**src/rtl/full_subtractor_pipe_16bits.sv**
```systemverilog
// Registered 16-bit subtractor (diff = a - b - b_in) with the borrow chain split over two
// pipeline stages and valid/ready handshakes on input and output.
module full_subtractor_pipe_16bits #(
   parameter int WIDTH = 16,
   parameter int SPLIT = 8
) (
   input  logic             clk,
   input  logic             rst_n,
   input  logic             in_valid,
   output logic             in_ready,
   input  logic [WIDTH-1:0] a,
   input  logic [WIDTH-1:0] b,
   input  logic             b_in,
   output logic             out_valid,
   input  logic             out_ready,
   output logic [WIDTH-1:0] diff,
   output logic             b_out,
   output logic             ovf
);

   localparam int HI = WIDTH - SPLIT;

   logic             r_v0;
   logic [WIDTH-1:0] r_a0;
   logic [WIDTH-1:0] r_b0;
   logic             r_bin0;

   logic             r_v1;
   logic [SPLIT-1:0] r_diffLo;
   logic             r_midBorrow;
   logic [HI-1:0]    r_aHi;
   logic [HI-1:0]    r_bHi;

   logic             r_v2;
   logic [WIDTH-1:0] r_diff;
   logic             r_bOut;
   logic             r_ovf;

   logic             w_adv0;
   logic             w_adv1;
   logic             w_adv2;
   logic [SPLIT-1:0] w_diffLo;
   logic             w_midBorrow;
   logic [HI-1:0]    w_diffHi;
   logic             w_bOut;
   logic             w_ovf;

   // A stage may take new data when it is empty or its contents move on this edge.
   assign w_adv2   = !r_v2 | out_ready;
   assign w_adv1   = !r_v1 | w_adv2;
   assign w_adv0   = !r_v0 | w_adv1;
   assign in_ready = w_adv0;

   always_comb begin : lowChain
      logic bor;
      bor      = r_bin0;
      w_diffLo = '0;
      for (int i = 0; i < SPLIT; i++) begin
         w_diffLo[i] = r_a0[i] ^ r_b0[i] ^ bor;
         bor         = (~r_a0[i] & r_b0[i]) | (~(r_a0[i] ^ r_b0[i]) & bor);
      end
      w_midBorrow = bor;
   end

   // Upper half resumes the ripple from the borrow registered out of the low half.
   always_comb begin : highChain
      logic bor;
      bor      = r_midBorrow;
      w_diffHi = '0;
      for (int i = 0; i < HI; i++) begin
         w_diffHi[i] = r_aHi[i] ^ r_bHi[i] ^ bor;
         bor         = (~r_aHi[i] & r_bHi[i]) | (~(r_aHi[i] ^ r_bHi[i]) & bor);
      end
      w_bOut = bor;
   end

   assign w_ovf = (r_aHi[HI-1] ^ r_bHi[HI-1]) & (r_aHi[HI-1] ^ w_diffHi[HI-1]);

   always_ff @(posedge clk or negedge rst_n) begin
      if (!rst_n) begin
         r_v0        <= 1'b0;
         r_a0        <= '0;
         r_b0        <= '0;
         r_bin0      <= 1'b0;
         r_v1        <= 1'b0;
         r_diffLo    <= '0;
         r_midBorrow <= 1'b0;
         r_aHi       <= '0;
         r_bHi       <= '0;
         r_v2        <= 1'b0;
         r_diff      <= '0;
         r_bOut      <= 1'b0;
         r_ovf       <= 1'b0;
      end else begin
         if (w_adv0) begin
            r_v0 <= in_valid;
            if (in_valid) begin
               r_a0   <= a;
               r_b0   <= b;
               r_bin0 <= b_in;
            end
         end
         if (w_adv1) begin
            r_v1 <= r_v0;
            if (r_v0) begin
               r_diffLo    <= w_diffLo;
               r_midBorrow <= w_midBorrow;
               r_aHi       <= r_a0[WIDTH-1:SPLIT];
               r_bHi       <= r_b0[WIDTH-1:SPLIT];
            end
         end
         if (w_adv2) begin
            r_v2 <= r_v1;
            if (r_v1) begin
               r_diff <= {w_diffHi, r_diffLo};
               r_bOut <= w_bOut;
               r_ovf  <= w_ovf;
            end
         end
      end
   end

   assign out_valid = r_v2;
   assign diff      = r_diff;
   assign b_out     = r_bOut;
   assign ovf       = r_ovf;

endmodule

```
**config.mk**
```make
export PLATFORM = ihp-sg13g2
export DESIGN_NAME = full_subtractor_pipe_16bits
export DESIGN_NICKNAME = d
export VERILOG_FILES = /design/src/rtl/full_subtractor_pipe_16bits.sv
export SDC_FILE = /design/constraint.sdc
export NUM_CORES = 1
export LEC_CHECK = 0
export BUFFER_PORTS_ARGS = -buffer_cell sg13g2_buf_2
export CAP_MARGIN = 20
export CORE_MARGIN = 25
export CORE_UTILIZATION = 45
export DETAILED_ROUTE_END_ITERATION = 12
export PLACE_DENSITY = 0.69
export SYNTH_ARGS = -nofsm -noshare
export SYNTH_HDL_FRONTEND = slang
export SYNTH_SLANG_ARGS = --single-unit
```
**constraint.sdc**
```tcl
create_clock -name clk -period 1.25 [get_ports clk]
set_clock_uncertainty 0.05 [all_clocks]
set_input_delay 0.25 -clock clk [delete_from_list [all_inputs] [get_ports clk]]
set_output_delay 0.25 -clock clk [all_outputs]
set_load 0.01 [all_outputs]
```
### Word-level counts from Yosys, hierarchy flattened

Cells that the tools add are included.

| operators by class | value |
|---|---|
| reductions and logical operators | 6 |
| bitwise gates (word level) | 117 |

Operator list:

| kind | number |
|---|---|
| 1-bit bitwise AND | 33 |
| 1-bit XOR | 33 |
| 1-bit inverter | 32 |
| 1-bit OR | 19 |
| 2-bit AND reduction | 3 |
| 1-bit logical NOT | 3 |

| word-level totals | value |
|---|---|
| register bits | 79 |
| word-level logic and storage cells | 136 |

### Longest topological paths before layout

Gate-level depths: netlist (run 1).

| depth | value |
|---|---|
| depth after elaboration | 19 |
| depth in mapped cells | 7 |

### Worst setup path before layout (run 1)

Ideal clock, no wire load.

| path | value |
|---|---|
| kind | flip-flop to flip-flop |
| start | register r_aHi[3] |
| end | register r_ovf (netlist: ovf) |
| data arrival time | 1041 ps |
| setup slack | 40 ps |
| period minus slack after synthesis | 1210 ps |
| stages on the path, launching flop included | 7 |
| data required time | 1081 ps |
| path through | dfrbpq_1 inv_2 a221oi_1 a221oi_1 or4_2 mux2_1 nand2_2 |

| between the ends | value |
|---|---|
| longest elaborated chain between the ends | 13 |
| elaborated cells between the ends (all ways) | 15 |

Ends and longest elaborated chain:

| item | RTL line | RTL |
|---|---|---|
| from (decl) | 31 | `logic [HI-1:0] r_aHi;` |
| from (signal assigned) | 108 | `r_aHi <= r_a0[WIDTH-1:SPLIT];` |
| 1-bit XOR | 72 | `bor = (~r_aHi[i] & r_bHi[i]) \| (~(r_aHi[i] ^ r_bHi[i]) & bor);` |
| 1-bit inverter | 72 |  |
| 1-bit bitwise AND | 72 |  |
| 1-bit OR * | 72 |  |
| 1-bit bitwise AND * | 72 |  |
| 1-bit OR * | 72 |  |
| 1-bit bitwise AND * | 72 |  |
| 1-bit OR * | 72 |  |
| 1-bit bitwise AND * | 72 |  |
| 1-bit OR * | 72 |  |
| 1-bit XOR * | 71 | `w_diffHi[i] = r_aHi[i] ^ r_bHi[i] ^ bor;` |
| 1-bit XOR * | 77 | `assign w_ovf = (r_aHi[HI-1] ^ r_bHi[HI-1]) & (r_aHi[HI-1] ^ w_diffHi[HI-1]);` |
| 1-bit bitwise AND * | 77 |  |
| to (signal assigned) | 117 | `r_ovf <= w_ovf;` |
| to (decl) | 37 | `logic r_ovf;` |

Every way passes the cells marked *; elsewhere a longest branch is shown, timed or not.
A chain may end at the register's enable or synchronous reset.

### Final worst setup path (run 1)

| path | value |
|---|---|
| start | register r_aHi[0] |
| end | register r_ovf (netlist: ovf) |

| between the ends | value |
|---|---|
| longest elaborated chain between the ends | 19 |
| elaborated cells between the ends (all ways) | 21 |

Ends and longest elaborated chain:

| item | RTL line |
|---|---|
| 1-bit XOR | 72 |
| 1-bit inverter | 72 |
| 1-bit bitwise AND | 72 |
| 1-bit OR * | 72 |
| 1-bit bitwise AND * | 72 |
| 1-bit OR * | 72 |
| 1-bit bitwise AND * | 72 |
| 1-bit OR * | 72 |
| (+3 left out) | -- |
| 1-bit OR * | 72 |
| 1-bit bitwise AND * | 72 |
| 1-bit OR * | 72 |
| 1-bit bitwise AND * | 72 |
| 1-bit OR * | 72 |
| 1-bit XOR * | 71 |
| 1-bit XOR * | 77 |
| 1-bit bitwise AND * | 77 |

Marked as above.

==> results of run 1 <==
==> registers in the layout, indices dropped and copies added (netlist names), 8 cells and up <==
signal    count
r_bHi         8
r_b0         16
r_diffLo      8
diff         16
r_a0         16
r_aHi         8
==> area by class of cell <==
| type | instances | area (sq um) |
|---|---|---|
| clock inverter | 1 | 5.44 |
| fill | 791 | 6430 |
| clock buffer | 17 | 392 |
| timing repair buffer | 132 | 1200 |
| sequential | 79 | 3890 |
| multi-input combinational | 240 | 2860 |
| inverter | 16 | 88.9 |
==> synth_stat cells (9+ instances only) <==
cell      instances
a21oi_1          10
a221oi_1          9
buf_1             9
dfrbpq_1         79
inv_1            15
mux2_1           53
nand2_1          35
nand2b_1         17
nor2_1           12
nor2b_1          11
o21ai_1          30
xnor2_1          17
==> critical path: stages, from the launching register on <==
cell and delay (ns):
dfrbpq_2 0.19, nor2b_2 0.08, or4_1 0.24, a221oi_1 0.23, or4_2 0.17, mux2_1 0.17
nand2_2 0.03
==> how the worst min path moves through the flow <==
stage	endpoint	slack [ns]	cells after the start	start
after floorplan	r_diffLo[0]$_DFFE_PN0P_	0.21	2	r_diffLo[0]$_DFFE_PN0P_
after global routing	r_a0[1]$_DFFE_PN0P_	0.007	3	a[1]
after CTS	r_b0[2]$_DFFE_PN0P_	0.009	3	b[2]
final	r_a0[3]$_DFFE_PN0P_	0.03	3	a[3]
after global placement	r_diffLo[7]$_DFFE_PN0P_	0.22	2	r_diffLo[7]$_DFFE_PN0P_
after detailed placement	diff[12]$_DFFE_PN0P_	0.23	2	diff[12]$_DFFE_PN0P_
==> report_power, final <==
group / internal, mW / switching, mW / total (mW)
sequential: 4.32 / 0.283 / 4.60
clock: 0.966 / 0.625 / 1.59
combinational: 1.05 / 0.892 / 1.94
total: 6.34 / 1.80 / 8.14
==> layer usage <==
metal,track usage [%],wire length [microns]
Metal4,0,73
Metal3,9.12,5500
Metal2,13.2,6360
Metal5,0,0
==> cells by family (layout without fill, tap and decap cells) <==
logic type                count (synthesis)  in the layout
and+or+nand+nor                         108            108
DFF                                      79             79
AOI/OAI and AO/OA                        55             55
muxes                                    54             54
buffers and inverters                    26            166
xor gates and xnor gates                 23             23
==> repair_timing <==
item,CTS,global route
gates resized for setup,3,11
pin swaps,5,10
endpoints found under the setup margin,3,14
setup buffers,5,10
gates cloned,0,0
==> results.md, run 1 <==
- Final Util: 56.7%
- Post-route setup TNS: -0.0610 ns
- Worst r2r path cells: 6
- Total GRT Usage: 5.47%
- Main combinational cell family by area after synthesis: multiplexers
- Slack of the critical path: -0.0261 ns
- Top area cells in the synthesized netlist: dfrbpq_1 (56%), mux2_1 (14%), o21ai_1 (4.0%)
- Initial Util: 46.2%
- Final Wtd Congestion: 0.491
- Tapcells: 0
- Count of final setup violators: 3
- Post-Route WL: 11900 microns
- Crit path from: r_aHi[0]$_DFFE_PN0P_
- Initial antenna violation count: 0
- Hold Buf Count CTS: 0
- Pwr Total: 8.14 mW
- Dominant synthesized flop cell: dfrbpq_1
- Via density per instance: 5.67
- Worst skew pair latency: 0.33 ns
- Nature of the critical path startpoint: flop
- Pre-CTS setup slack: -0.0120 ns
- # Max-Cap Violations: 0
- #FFs+latches synth: 79
- DRC Markers: 0
- CP max FO: 3
- Hold Vio Cnt, Final: 0
- CP endpoint: ovf$_DFFE_PN0P_
- Unrepaired setup endpoints after global routing: yes
- Synth Warn #: 1
- Full die area: 30100 sq um
- Root buffer cell: buf_4
- Core ar.: 14900 sq um
- Synthesized area per cell: 19.9 sq um
- R2R Setup Slk: -0.03 ns
- Placement Rows: 32
- Area growth syn-to-layout: 22.9%
- Crit path DAT: 1.45 ns
- R2r endpoint: ovf$_DFFE_PN0P_
- Slew Viols, Final: 0
- Non-filler cells, final: 485
- Most frequent cells in the layout: dfrbpq_1 (70), buf_2 (63), buf_1 (59)
- Clk buf depth: 2
- Via count: 2750
- Net count, final: 523
- Share of cells above drive strength 1: 22.9%
- Clk sinks: 79
- Violated checks: max-fanout violations, negative setup slack
- First-pass GRT wire length: 18900 microns
- Power per Cell Area: 965 nW/um^2
- IO buf count: 56
- Hold Path Class: in -> reg
- Top cell type by total area after synthesis: dfrbpq_1
- Average routed wire per standard cell: 24.6 microns
- Cell area after layout: 8430 sq um
- XOR/XNOR share of the synthesized area: 4.87%
- Synth Cell Area: 6860 sq um
- # IOs: 57
- Placed cell count: 453
- Commonest non-fill, non-tap cell in the layout: dfrbpq_1
- Slew Limit Headroom: 91.0%
- H-tree depth: 4
- Tmin final: 1.28 ns
- VDD IR max: 11.0 mV
- Crit end category: flop
- Cell variety after synth: 32
- Max-fanout violation count: 1
- Fin crit share: 102%
- Worst r2r src: r_aHi[0]$_DFFE_PN0P_
- Status: complete, but fails checks
- Critical Path RT: 1.42 ns
- Clock slew at reported path FFs: 0.03 ns
- 1st-pass router iterations: 4
- Diodes inserted: 0
- Sequential share of the synthesized area: 56.4%
- Post-route ant nets: 0
- Initial DRC Count: 113
- Highest Clock Rate: 0.784 GHz
- Multiplexer area fraction after synthesis: 14.3%
- Chip width: 173 microns
- Vias in the first global route: 2899
- Crit path kind: reg -> reg
- Largest net degree at the start of global routing: 17
- Worst slew pin tran: 0.224 ns
- TritonCTS clock tree: built
- Mapped Nets: 382
- DP HPWL: 9450 microns
- Cell leakage power: 458 nW
- Number of CTS-inserted buffers: 17
- Global route total overflow: 0
- WHS: 0.0265 ns
- Compound-gate portion of the synthesized area: 8.25%
- Gate Count Post-Synth: 345
- Placed cell area: 7880 sq um
- Synth top area share: 56.4%
- Die Ht: 173 microns
- Simple-Gate Fraction of Synth Area: 13.8%
Note: power is estimated with default switching activity, not from simulation.
==> run 2, diff against run 1 <==
ABC_AREA = 1   (was not set)
PLACE_DENSITY = 0.7   (was 0.69)
==> results.md, run 2 <==
- Sw power: 1.86 mW
- Synth Cell Area: 6460 sq um
- Slew Limit Headroom: 90.4%
- Clk pwr share: 19.2%
- Chip width: 170 microns
- Hold Path Class: in -> reg
- HP Start: a[0]
- Clk buf depth: 2
- Full die area: 28800 sq um
- Mapped Nets: 367
- Nature of the critical path startpoint: flop
- Top area cells in the synthesized netlist: dfrbpq_1 (60%), mux2_1 (9.8%), nand2_1 (4.8%)
- XOR/XNOR share of the synthesized area: 5.39%
- CP max FO: 3
- Crit path kind: reg -> reg
- Fin crit share: 101%
- Crit path DAT: 1.42 ns
- Initial Util: 46.3%
- Total GRT Usage: 5.16%
- Crit path max-delay family: simple AND/OR/NAND/NOR gates
- Simple-Gate Fraction of Synth Area: 14.1%
- Slew Viols, Final: 0
- Sequential share of the synthesized area: 59.9%
- Clk sinks: 79
- Post-Route WL: 10400 microns
- Synthesized area per cell: 19.6 sq um
- Tapcells: 0
- Via density per instance: 5.37
- Status: complete, but fails checks
- Sw Share: 22.7%
- 1st-pass router iterations: 4
- Violated checks: max-fanout violations, negative setup slack
- Final Wtd Congestion: 0.491
- Cell with the most instances after synthesis: dfrbpq_1
- Diodes inserted: 0
- Worst slew pin tran: 0.240 ns
- Gate Count Post-Synth: 330
- Cell leakage power: 435 nW
- Count of final setup violators: 3
- CP most frequent cell: nand2_2
- Unrepaired setup endpoints after global routing: yes
- Critical-path top delay cell: dfrbpq_2
- Placed cell count: 425
- Vias in the first global route: 2591
- Non-filler cells, final: 452
- Final Util: 56.2%
- Area growth syn-to-layout: 21.4%
- Average routed wire per standard cell: 23.0 microns
- Power per Cell Area: 1050 nW/um^2
- Core ar.: 13900 sq um
- Root buffer cell: buf_4
- R2R Setup Slk: -0.01 ns
- Most frequent cells in the layout: dfrbpq_1 (74), buf_2 (69), nand2_1 (41)
- Compound-gate portion of the synthesized area: 6.29%
- # IOs: 57
- VDD IR max: 20.2 mV
- Hold Buf Count CTS: 0
- CP Cell Sequence: inv_4, nor2_2, o21ai_1, nand2_1, nand2_2, nand2_2, nand2_2, nand2_2, nand2_2, nand2_2, nand2_2, nand2_2, nand2_2, nand2_2, nand2_2, nand2_1, nand3_1, nand2_1
- Max-fanout violation count: 1
- Tmin final: 1.26 ns
- Hold depth: 3
- IO buf count: 56
- Synth cell count leaders: dfrbpq_1 (79), nand2_1 (43), mux2_1 (35)
- CP peak stage delay: 0.19 ns
- Buf+Inv Stages, Crit Path: 1
- Internal Power: 6.35 mW
- Synth top area share: 59.9%
- Synth Warn #: 1
- Dominant synthesized flop cell: dfrbpq_1
- First-pass GRT wire length: 16500 microns
- # Max-Cap Violations: 0
- Number of CTS-inserted buffers: 17
- Hold Vio Cnt, Final: 0
- WHS: 0.0448 ns
- Net count, final: 490
- Worst skew pair latency: 0.33 ns
- Placement Rows: 31
- Via count: 2425
- Gate power share: 24.1%
- DP HPWL: 8220 microns
- Worst r2r path cells: 18
- Share of cells above drive strength 1: 30.3%
- Critical Path RT: 1.41 ns
- #FFs+latches synth: 79
- Clock slew at reported path FFs: 0.03 ns
- Top cell type by total area after synthesis: dfrbpq_1
- Initial antenna violation count: 0
- Initial DRC Count: 75
- Slack of the critical path: -0.0109 ns
- Cell variety after synth: 22
- Worst Hold End: r_a0[0]$_DFFE_PN0P_
- Sequential group share of total power: 56.7%
- Die Ht: 170 microns
- TritonCTS clock tree: built
- Crit end category: flop
- Main combinational cell family by area after synthesis: simple AND/OR/NAND/NOR gates
- Largest net degree at the start of global routing: 17
- Global route total overflow: 0
- Post-route ant nets: 0
- H-tree depth: 4
- R2r endpoint: ovf$_DFFE_PN0P_
- Commonest non-fill, non-tap cell in the layout: dfrbpq_1
- Post-route setup TNS: -0.0205 ns
- Highest Clock Rate: 0.793 GHz
- Multiplexer area fraction after synthesis: 9.83%
- DRC Markers: 0
- Worst r2r src: r_aHi[0]$_DFFE_PN0P_
[run 2: changes by cell type after synthesis, sizes merged, moves of 10 or more]
cell,delta
inv,+13
nor2b,-10
nand2b,-16
nand2,+32
o21ai,-16
mux2,-19
a21oi,+16
nor2,+15
[run 2: worst max-delay path by stage]
stage                              end  depth (start not counted)            startpoint
3_5_place_dp      diff[15]$_DFFE_PN0P_                         18  r_aHi[0]$_DFFE_PN0P_
6_report               ovf$_DFFE_PN0P_                         18  r_aHi[0]$_DFFE_PN0P_
5_1_grt        r_diffLo[7]$_DFFE_PN0P_                         19   r_a0[0]$_DFFE_PN0P_
2_1_floorplan      r_b0[7]$_DFFE_PN0P_                          7             out_ready
4_1_cts        r_diffLo[7]$_DFFE_PN0P_                         19   r_a0[0]$_DFFE_PN0P_
3_3_place_gp   r_diffLo[7]$_DFFE_PN0P_                         18   r_a0[0]$_DFFE_PN0P_
[run 2: tightest hold or removal path: stages]
cell and delay [ns]:
buf_2 0.06, nor2_1 0.06, a21oi_1 0.03
[run 2: layer usage]
layer | vias up | GRT usage [%] | share of wire (%) | routed length (microns)
Metal1 | 1373 | - | - | -
Metal5 | - | 0 | 0 | 0
Metal3 | 23 | 8.04 | 42 | 4340
Metal2 | 1029 | 13.2 | 57 | 5910
Metal4 | 0 | 0 | 1.3 | 131
[run 2: area by class of cell]
| cell class | count | area [sq um] |
|---|---|---|
| clock buffer | 17 | 392 |
| inverter | 29 | 176 |
| multi-input combinational | 211 | 2310 |
| sequential | 79 | 3880 |
| fill | 749 | 6110 |
| timing repair buffer | 115 | 1070 |
| clock inverter | 1 | 5.44 |
[run 2: power groups by stage]
stage	combinational (mW)	sequential, mW	clock (mW)
2_1_floorplan	1.23	4.68	0
3_3_place_gp	1.89	4.66	0
3_5_place_dp	1.94	4.68	0
4_1_cts	1.98	4.66	1.63
5_1_grt	2.20	4.73	1.73
6_report	1.97	4.65	1.58
[run 2: logic make-up (layout without fill, tap and decap cells)]
kind of cell / count (synthesis) / count (layout)
AOI/OAI and AO/OA: 44 / 44
DFF: 79 / 79
muxes: 35 / 35
buffers and inverters: 40 / 162
xor gates and xnor gates: 24 / 24
and+or+nand+nor: 108 / 108
[run 2: what timing repair did]
| item | 4_1_cts | 5_1_grt |
|---|---|---|
| endpoints found under the setup margin | 5 | 10 |
| setup buffers | 4 | 6 |
| resized for setup | 6 | 2 |
| pin swaps | 1 | 6 |
[run 2: stage by stage]
step	worst slack [ns]	instance area [sq um]	total power, mW
after floorplan	0.0243	6460	5.90
after global placement	0.0110	7350	6.55
after detailed placement	-0.0387	7360	6.62
after CTS	-0.0176	7800	8.27
after global routing	-0.109	7840	8.66
final	-0.0109	7840	8.21
==> run 3, diff against run 2 <==
==> constraint.sdc (replaced) <==
create_clock -name clk -period 1.25 [get_ports clk]
set_clock_uncertainty 0.05 [all_clocks]
set_input_delay 0.1875 -clock clk [delete_from_list [all_inputs] [get_ports clk]]
set_output_delay 0.1875 -clock clk [all_outputs]
set_load 0.01 [all_outputs]
==> results.md, run 3 (synthesis results as in run 2) <==
- Clk buf depth: 2
- IO buf count: 56
- R2R Setup Slk: -0.07 ns
- Violated checks: max-fanout violations, negative setup slack
- VDD IR max: 17.5 mV
- # IOs: 57
- Worst slew pin tran: 0.225 ns
- Metal4 Wirelength: 69 microns
- R2r endpoint: diff[8]$_DFFE_PN0P_
- Total GRT Usage: 5.51%
- Status: complete, but fails checks
- Max-fanout violation count: 1
- Post-route setup TNS: -0.195 ns
- Fin crit share: 106%
- First-pass GRT wire length: 18000 microns
- Crit path DAT: 1.48 ns
- Clk sinks: 79
- Via density per instance: 5.20
- Largest net degree at the start of global routing: 17
- Placement Rows: 31
- DRC Markers: 0
- Cell area after layout: 8440 sq um
- Worst r2r src: r_aHi[0]$_DFFE_PN0P_
- Slew Limit Headroom: 91.0%
- Root buffer cell: buf_4
- TritonCTS clock tree: built
- CP max FO: 3
- Count of final setup violators: 7
- Placed cell area: 7320 sq um
- Metal2 Wirelength: 6630 microns
- Worst r2r path cells: 14
- Tapcells: 0
- Power per Cell Area: 984 nW/um^2
- Crit path kind: reg -> reg
- Initial DRC Count: 115
- Clock slew at reported path FFs: 0.03 ns
- Number of CTS-inserted buffers: 17
- Net count, final: 538
- Slack of the critical path: -0.0742 ns
- Area growth syn-to-layout: 30.8%
- Pwr Total: 8.31 mW
- Nature of the critical path startpoint: flop
- DP HPWL: 8280 microns
- Core ar.: 13900 sq um
- Metal3 routed WL: 4410 microns
- Unrepaired setup endpoints after global routing: yes
- Tmin final: 1.32 ns
- H-tree depth: 4
- 1st-pass router iterations: 4
- Average routed wire per standard cell: 22.2 microns
- Worst skew pair latency: 0.33 ns
- Initial antenna violation count: 0
- Via count: 2598
- Initial Util: 46.3%
- Commonest non-fill, non-tap cell in the layout: dfrbpq_1
- Diodes inserted: 0
- Post-Route WL: 11100 microns
- Highest Clock Rate: 0.755 GHz
- # Max-Cap Violations: 0
- Top routing layer in use: Metal4
- Post-route ant nets: 0
- Cell leakage power: 410 nW
- Vias in the first global route: 2800
- Chip width: 170 microns
- Global route total overflow: 0
- Slew Viols, Final: 0
- Hold Vio Cnt, Final: 0
- Most frequent cells in the layout: dfrbpq_1 (74), buf_2 (63), buf_1 (62)
- Critical Path RT: 1.41 ns
- Share of cells above drive strength 1: 25.6%
- Die Ht: 170 microns
- Full die area: 28800 sq um
- Hold Path Class: in -> async
- Final Wtd Congestion: 0.488
- Crit end category: flop
- Final Util: 60.5%
## run 3: cell count changes in the layout (fill, tap and decap cells not counted)
cell and delta:
buf_1 +24, buf_2 -6, buf_4 -2, buf_8 -1, dlygate4sd3_1 +33
## run 3: timing repair
item | 4_1_cts | 5_1_grt
pin swaps | 3 | 5
setup endpoints to repair | 5 | 11
endpoints found under the hold margin | 32 | 1
resized for setup | 5 | 3
hold buffers | 32 | 1
setup buffers | 13 | 14
## run 3: area by class of cell
type / instances / area, sq um
multi-input combinational: 211 / 2310
sequential: 79 / 3880
timing repair buffer: 163 / 1680
clock buffer: 17 / 392
fill: 712 / 5500
clock inverter: 1 / 5.44
inverter: 29 / 176
## run 3: layer usage
metal   GRT usage, %  up-vias
Metal4             0        0
Metal2          14.3     1103
Metal3          8.39       11
Metal1             -     1484
Metal5             0        -
## run 3: worst max-delay path: stages, from the launching register on
cell,delay (ns)
dfrbpq_2,0.19
inv_4,0.03
nor2_2,0.06
buf_1,0.08
buf_1,0.07
buf_1,0.07
buf_1,0.09
buf_1,0.08
buf_1,0.08
buf_1,0.07
buf_1,0.07
buf_1,0.06
nor2b_1,0.04
xnor2_1,0.10
a21oi_1,0.07
## run 3: report_power, final
group          internal [mW]  switching, mW
combinational           1.06           1.01
sequential              4.39          0.267
clock                  0.965          0.615
## run 3: how the worst max path moves through the flow
stage / cells after the start / slack (ns) / endpoint / startpoint
after detailed placement: 17 / -0.05 / ovf$_DFFE_PN0P_ / r_aHi[0]$_DFFE_PN0P_
after CTS: 19 / -0.03 / r_diffLo[7]$_DFFE_PN0P_ / r_a0[0]$_DFFE_PN0P_
after global placement: 18 / 0.02 / r_diffLo[7]$_DFFE_PN0P_ / r_a0[0]$_DFFE_PN0P_
after global routing: 14 / -0.18 / diff[8]$_DFFE_PN0P_ / r_aHi[0]$_DFFE_PN0P_
after floorplan: 19 / 0.04 / r_diffLo[7]$_DFFE_PN0P_ / r_a0[0]$_DFFE_PN0P_
final: 14 / -0.07 / diff[8]$_DFFE_PN0P_ / r_aHi[0]$_DFFE_PN0P_
## run 3: stage by stage
stage                     setup slack, ns  cells  hold slack (ns)
after floorplan                    0.0354    330            0.217
after global placement             0.0192    426            0.230
after detailed placement          -0.0520    426            0.233
after CTS                         -0.0289    489          0.00186
after global routing               -0.180    500           0.0288
final                             -0.0742    500           0.0566
